==> src/rtl/vector_alu.sv <==
// Lane-wise vector ALU fed by the register file's parallel read ports; computes
// LANES_PER_CYCLE lanes per clock. Define VALU_SAT_EN for signed-saturating VADD/VSUB.
module vector_alu #(
  parameter int LANES           = 16,
  parameter int WIDTH           = 16,
  parameter int LANES_PER_CYCLE = 4
) (
  input  logic                   Clk,
  input  logic                   Rst_n,
  input  logic                   Start,
  input  logic [2:0]             Op,
  input  logic [LANES*WIDTH-1:0] OpA_p,
  input  logic [LANES*WIDTH-1:0] OpB_p,
  input  logic [WIDTH-1:0]       Scalar,
  output logic                   Busy,
  output logic                   Done,
  output logic                   WR_p,
  output logic [LANES*WIDTH-1:0] Result_p,
  output logic [WIDTH-1:0]       Result_s,
  output logic [1:0]             o_dbg_state
);

  localparam int VW   = LANES * WIDTH;
  localparam int IDXW = (LANES > 1) ? $clog2(LANES) : 1;
  localparam logic [IDXW-1:0] LAST_IDX = IDXW'(LANES - LANES_PER_CYCLE);
  localparam logic [IDXW-1:0] STEP     = IDXW'(LANES_PER_CYCLE);

  localparam logic [1:0] S_IDLE = 2'd0;
  localparam logic [1:0] S_EXEC = 2'd1;
  localparam logic [1:0] S_DONE = 2'd2;

  // Handshake: Start is a level request accepted on any edge where the unit is in
  // IDLE or DONE; Done (and WR_p for vector ops) is a single-cycle pulse.
  logic [1:0]       r_state;
  logic [IDXW-1:0]  r_idx;
  logic [2:0]       r_op;
  logic [VW-1:0]    r_a;
  logic [VW-1:0]    r_b;
  logic [WIDTH-1:0] r_scalar;
  logic [VW-1:0]    r_shadow;
  logic [WIDTH-1:0] r_acc;
  logic [VW-1:0]    r_result_p;
  logic [WIDTH-1:0] r_result_s;

  logic             w_capture;
  logic             w_is_red;
  logic [VW-1:0]    w_shadow_next;
  logic [WIDTH-1:0] w_acc_next;
  logic [WIDTH-1:0] w_ga [LANES_PER_CYCLE];
  logic [WIDTH-1:0] w_gb [LANES_PER_CYCLE];
  logic [WIDTH-1:0] w_gr [LANES_PER_CYCLE];

  // Reductions reuse the lane datapath: VSUM passes A through, VDOT yields low(A*B).
  function automatic logic [WIDTH-1:0] f_lane(input logic [2:0] op,
                                              input logic [WIDTH-1:0] a,
                                              input logic [WIDTH-1:0] b,
                                              input logic [WIDTH-1:0] s);
    logic signed [WIDTH:0] ssum;
    ssum = '0;
    case (op)
`ifdef VALU_SAT_EN
      3'b000, 3'b001: begin
        if (op == 3'b000) ssum = $signed({a[WIDTH-1], a}) + $signed({b[WIDTH-1], b});
        else              ssum = $signed({a[WIDTH-1], a}) - $signed({b[WIDTH-1], b});
        if (ssum[WIDTH] != ssum[WIDTH-1])
          f_lane = ssum[WIDTH] ? {1'b1, {(WIDTH-1){1'b0}}} : {1'b0, {(WIDTH-1){1'b1}}};
        else
          f_lane = ssum[WIDTH-1:0];
      end
`else
      3'b000:  f_lane = a + b;
      3'b001:  f_lane = a - b;
`endif
      3'b010:  f_lane = a & b;
      3'b011:  f_lane = a | b;
      3'b100:  f_lane = a * s;
      3'b101:  f_lane = a * b;
      3'b110:  f_lane = a;
      default: f_lane = a * b;
    endcase
  endfunction

  assign w_capture = Start && ((r_state == S_IDLE) || (r_state == S_DONE));
  assign w_is_red  = r_op[2] & r_op[1];

  always_comb begin
    w_shadow_next = r_shadow;
    w_acc_next    = r_acc;
    for (int j = 0; j < LANES_PER_CYCLE; j++) begin
      w_ga[j] = '0;
      w_gb[j] = '0;
      for (int i = 0; i < LANES; i++) begin
        if (IDXW'(i) == r_idx + IDXW'(j)) begin
          w_ga[j] = r_a[i*WIDTH +: WIDTH];
          w_gb[j] = r_b[i*WIDTH +: WIDTH];
        end
      end
      w_gr[j]    = f_lane(r_op, w_ga[j], w_gb[j], r_scalar);
      w_acc_next = w_acc_next + w_gr[j];
      for (int i = 0; i < LANES; i++) begin
        if (IDXW'(i) == r_idx + IDXW'(j)) w_shadow_next[i*WIDTH +: WIDTH] = w_gr[j];
      end
    end
  end

  always_ff @(posedge Clk or negedge Rst_n) begin
    if (!Rst_n) begin
      r_state    <= S_IDLE;
      r_idx      <= '0;
      r_op       <= '0;
      r_a        <= '0;
      r_b        <= '0;
      r_scalar   <= '0;
      r_shadow   <= '0;
      r_acc      <= '0;
      r_result_p <= '0;
      r_result_s <= '0;
    end else if (w_capture) begin
      r_state  <= S_EXEC;
      r_idx    <= '0;
      r_acc    <= '0;
      r_op     <= Op;
      r_a      <= OpA_p;
      r_b      <= OpB_p;
      r_scalar <= Scalar;
    end else begin
      case (r_state)
        S_EXEC: begin
          r_shadow <= w_shadow_next;
          r_acc    <= w_acc_next;
          r_idx    <= r_idx + STEP;
          if (r_idx == LAST_IDX) begin
            r_state <= S_DONE;
            if (w_is_red) r_result_s <= w_acc_next;
            else          r_result_p <= w_shadow_next;
          end
        end
        S_DONE:  r_state <= S_IDLE;
        default: r_state <= S_IDLE;
      endcase
    end
  end

  assign Busy        = (r_state == S_EXEC);
  assign Done        = (r_state == S_DONE);
  assign WR_p        = Done && !w_is_red;
  assign Result_p    = r_result_p;
  assign Result_s    = r_result_s;
  assign o_dbg_state = r_state;

endmodule

==> config.mk <==
export PLATFORM = ihp-sg13g2
export DESIGN_NAME = vector_alu
export DESIGN_NICKNAME = d
export VERILOG_FILES = /design/src/rtl/vector_alu.sv
export SDC_FILE = /design/constraint.sdc
export NUM_CORES = 2
export LEC_CHECK = 0
export BUFFER_PORTS_ARGS = -buffer_cell sg13g2_buf_4
export CAP_MARGIN = 0
export CORE_MARGIN = 20
export CORE_UTILIZATION = 53
export DETAILED_ROUTE_END_ITERATION = 16
export HOLD_SLACK_MARGIN = 0.08
export PLACE_DENSITY = 0.84
export SLEW_MARGIN = 0
export SYNTH_ARGS = -nofsm -noshare
export SYNTH_HDL_FRONTEND = slang
export SYNTH_SLANG_ARGS = --single-unit
==> constraint.sdc <==
create_clock -name Clk -period 14.2 [get_ports Clk]
set_input_delay 1.42 -clock Clk [delete_from_list [all_inputs] [get_ports Clk]]
set_output_delay 1.42 -clock Clk [all_outputs]
set_load 0.01 [all_outputs]
==> flow_summary.ini <==
[synthesis]
synthTopCellsByArea = dfrbpq_1 (29%), xnor2_1 (13%), nand2_1 (8.7%), mux2_1 (8.6%), o21ai_1 (6.8%)
syn_area_per_cell_um2 = 13.9
synth-main-ff-cell = dfrbpq_1
netlist_instances = 12100
syn_nets = 12600
synth-seq-area-share = 0.295
netlist_area_um2 = 169000
synth_cell_type_count = 35
yosysTopAreaCell = dfrbpq_1
netlist.area_leader.share = 0.295
ys_ff_latch = 1015
yosys_warnings = 1

[global_routing]
grt_pass1_vias = 83800
grt_max_degree = 17
overflow = 0
grt_use_total = 0.161
grt_pass1_wl_um = 675000
antenna_found_initial = 1

[die]
start_util = 0.535
die_y_um = 604
die_w_um = 604
die_area_um2 = 365000
core_area_um2 = 315000
fp-row-count = 148
ios = 811
n_tap_cell = 0

[clock_tree]
tritoncts = done
path_clk_slew_ns = 0.03
clock-root-buffer = buf_16
cts.htree.levels = 5
clk_path_buf_depth = 4
insertion_delay_ns = 0.43
cts_resized = 0
cts_setup_buffers = 0
numCtsBuffers = 177
postCtsHoldBufs = 0
cts.sink_count = 1015

[sta]
fin_setup_tns_ns = 0
drv_slew = 0
fin_ws_ns = 5.61
post-route-period-util = 0.605
drv_fanout = 1
min_period_ns = 8.59
fin_worst_skew_ns = 0.0261
fin_hold_ws_ns = 0.282
max_slew_margin = 0.371
rsz0062_at_grt = no
setup_violations = 0
tightest_slew_ns = 1.58
fmax_ghz = 0.116
hold_viol = 0

[setup_path]
reg2reg_depth = 39
crit_path_start_kind = flip-flop
arrival_ns = 8.87
cp-end-kind = flip-flop
criticalPathCategory = reg2reg
slowest_stage = a221oi_1
cp_max_fo = 8
crit_top_cell = buf_1
crit_required_ns = 14.49
regToRegEndpoint = r_acc[15]
slowest_delay_ns = 1.07
critPathLaunch = r_idx[2]
reg2reg_slack_ns = 5.61
r2r_start = r_idx[2]

[cells_and_area]
fill_cells = 16000
nNetsFinal = 13200
area_growth_pct = 8.99
drive_gt1_frac = 0.0788

[hold_path]
min_path_cells = 2
min_path_type = reg2reg
whs_endpoint = Result_s[12]
hold_start = Result_s[12]

[detailed_routing]
drc_errors = 0
via_per_inst = 7.04
vias = 89500
drtIter0Drc = 7436
wl_per_cell_um = 37.3
dr.pass1.iters = 5
wirelength_um = 474000
postRouteAntennaNets = 0

[place]
dp_slack_ns = 5.73
gp_congestion = 0.638
portBuffers = 810
dp_hpwl_um = 367000

[run]
cap_violations = 0

[outcome]
failed_checks = fanout limit
status = complete, but fails checks
## per-stage QoR
stage          area [um^2]  cells  utilization
2_1_floorplan       169000  12100            -
3_3_place_gp        176000  12500        0.557
3_5_place_dp        176000  12500        0.557
4_1_cts             184000  12700        0.583
5_1_grt             184000  12700        0.583
6_report            184000  12700        0.583
## kinds of logic (layout without fill, tap and decap cells)
| family | Yosys count | count (layout) | synth area share |
|---|---|---|---|
| AND/OR/NAND/NOR | 4161 | 4161 | 0.200 |
| XOR/XNOR | 1944 | 1944 | 0.167 |
| buffers and inverters | 1580 | 2192 | 0.0777 |
| multiplexers | 932 | 932 | 0.116 |
| AO/OA/AOI/OAI | 2461 | 2461 | 0.144 |
| flip-flops | 1015 | 1015 | 0.295 |
| other | 0 | 2 | 0 |
## registers in the layout (all words and copies together), names as in the netlist
| signal | flops |
|---|---|
| Result_p | 256 |
| r_a | 256 |
| r_idx | 2 |
| r_op | 3 |
| r_shadow | 192 |
| r_b | 256 |
| Result_s | 16 |
| o_dbg_state | 2 |
| r_acc | 16 |
| r_scalar | 16 |
## routing by layer
layer / up-vias / track usage / routed length, um
Metal5: - / 0.00298 / 4100
Metal4: 251 / 0.0136 / 42300
Metal3: 5224 / 0.280 / 228000
Metal2: 41700 / 0.352 / 200000
Metal1: 42300 / - / -
## placed cells by master, fill, tap and decap left out, types with 4 or more instances in the layout
cell type     n
and4_1       37
dfrbpq_1   1015
a221oi_1    140
mux4_1      130
or3_1        36
xor2_1      480
nand2b_1    218
and3_1       41
xnor2_1    1464
o21ai_1    1263
nand3_1     180
buf_1      1013
a21oi_1     642
a21oi_2       4
nand4_1      75
nor2_1      732
a21o_1      265
a22oi_1     147
inv_1       190
or4_1        21
or2_1       161
nand2_1    2018
nand3b_1     32
nand2_2       5
mux2_1      802
nor4_1       47
nor2b_1     140
nor3_1      144
and2_1      271
buf_4       810
buf_16      178
## worst max-delay path by stage
stage,endpoint,depth (start not counted)
6_report,r_acc[15],39
5_1_grt,r_acc[15],36
4_1_cts,Result_s[15],39
3_5_place_dp,Result_s[15],36
3_3_place_gp,Result_s[15],36
2_1_floorplan,Result_s[15],43
## worst max-delay path: cells and delay by family, from the launching register on
| family | cells | cell delay (ns) |
|---|---|---|
| AOI/OAI and AO/OA | 12 | 2.89 |
| xor gates and xnor gates | 7 | 1.32 |
| muxes | 2 | 0.45 |
| buffers and inverters | 10 | 2.33 |
| and+or+nand+nor | 8 | 1.21 |
| DFF | 1 | 0.19 |
## layout make-up
cell class                      instances  area (um^2)  share of cell area
Multi-Input combinational cell       9498       106000               0.576
Sequential cell                      1015        49700               0.271
Timing Repair Buffer                 1823        19100               0.104
Clock buffer                          179         8100              0.0441
Inverter                              190         1030             0.00563
Antenna cell                            2         10.9           0.0000592
## synthesized netlist by cell type (161+ instances only)
cell / count
nand2_1: 2018
o21ai_1: 1263
nand3_1: 180
and2_1: 271
or2_1: 161
mux2_1: 802
dfrbpq_1: 1015
a21o_1: 265
a21oi_1: 642
inv_1: 190
buf_1: 1015
nand2b_1: 218
xnor2_1: 1464
nor2_1: 732
buf_2: 243
xor2_1: 480
Power is left out: the tool's default activity adds up to more than one toggle a clock period on the data nets, which glitch-free logic cannot reach.
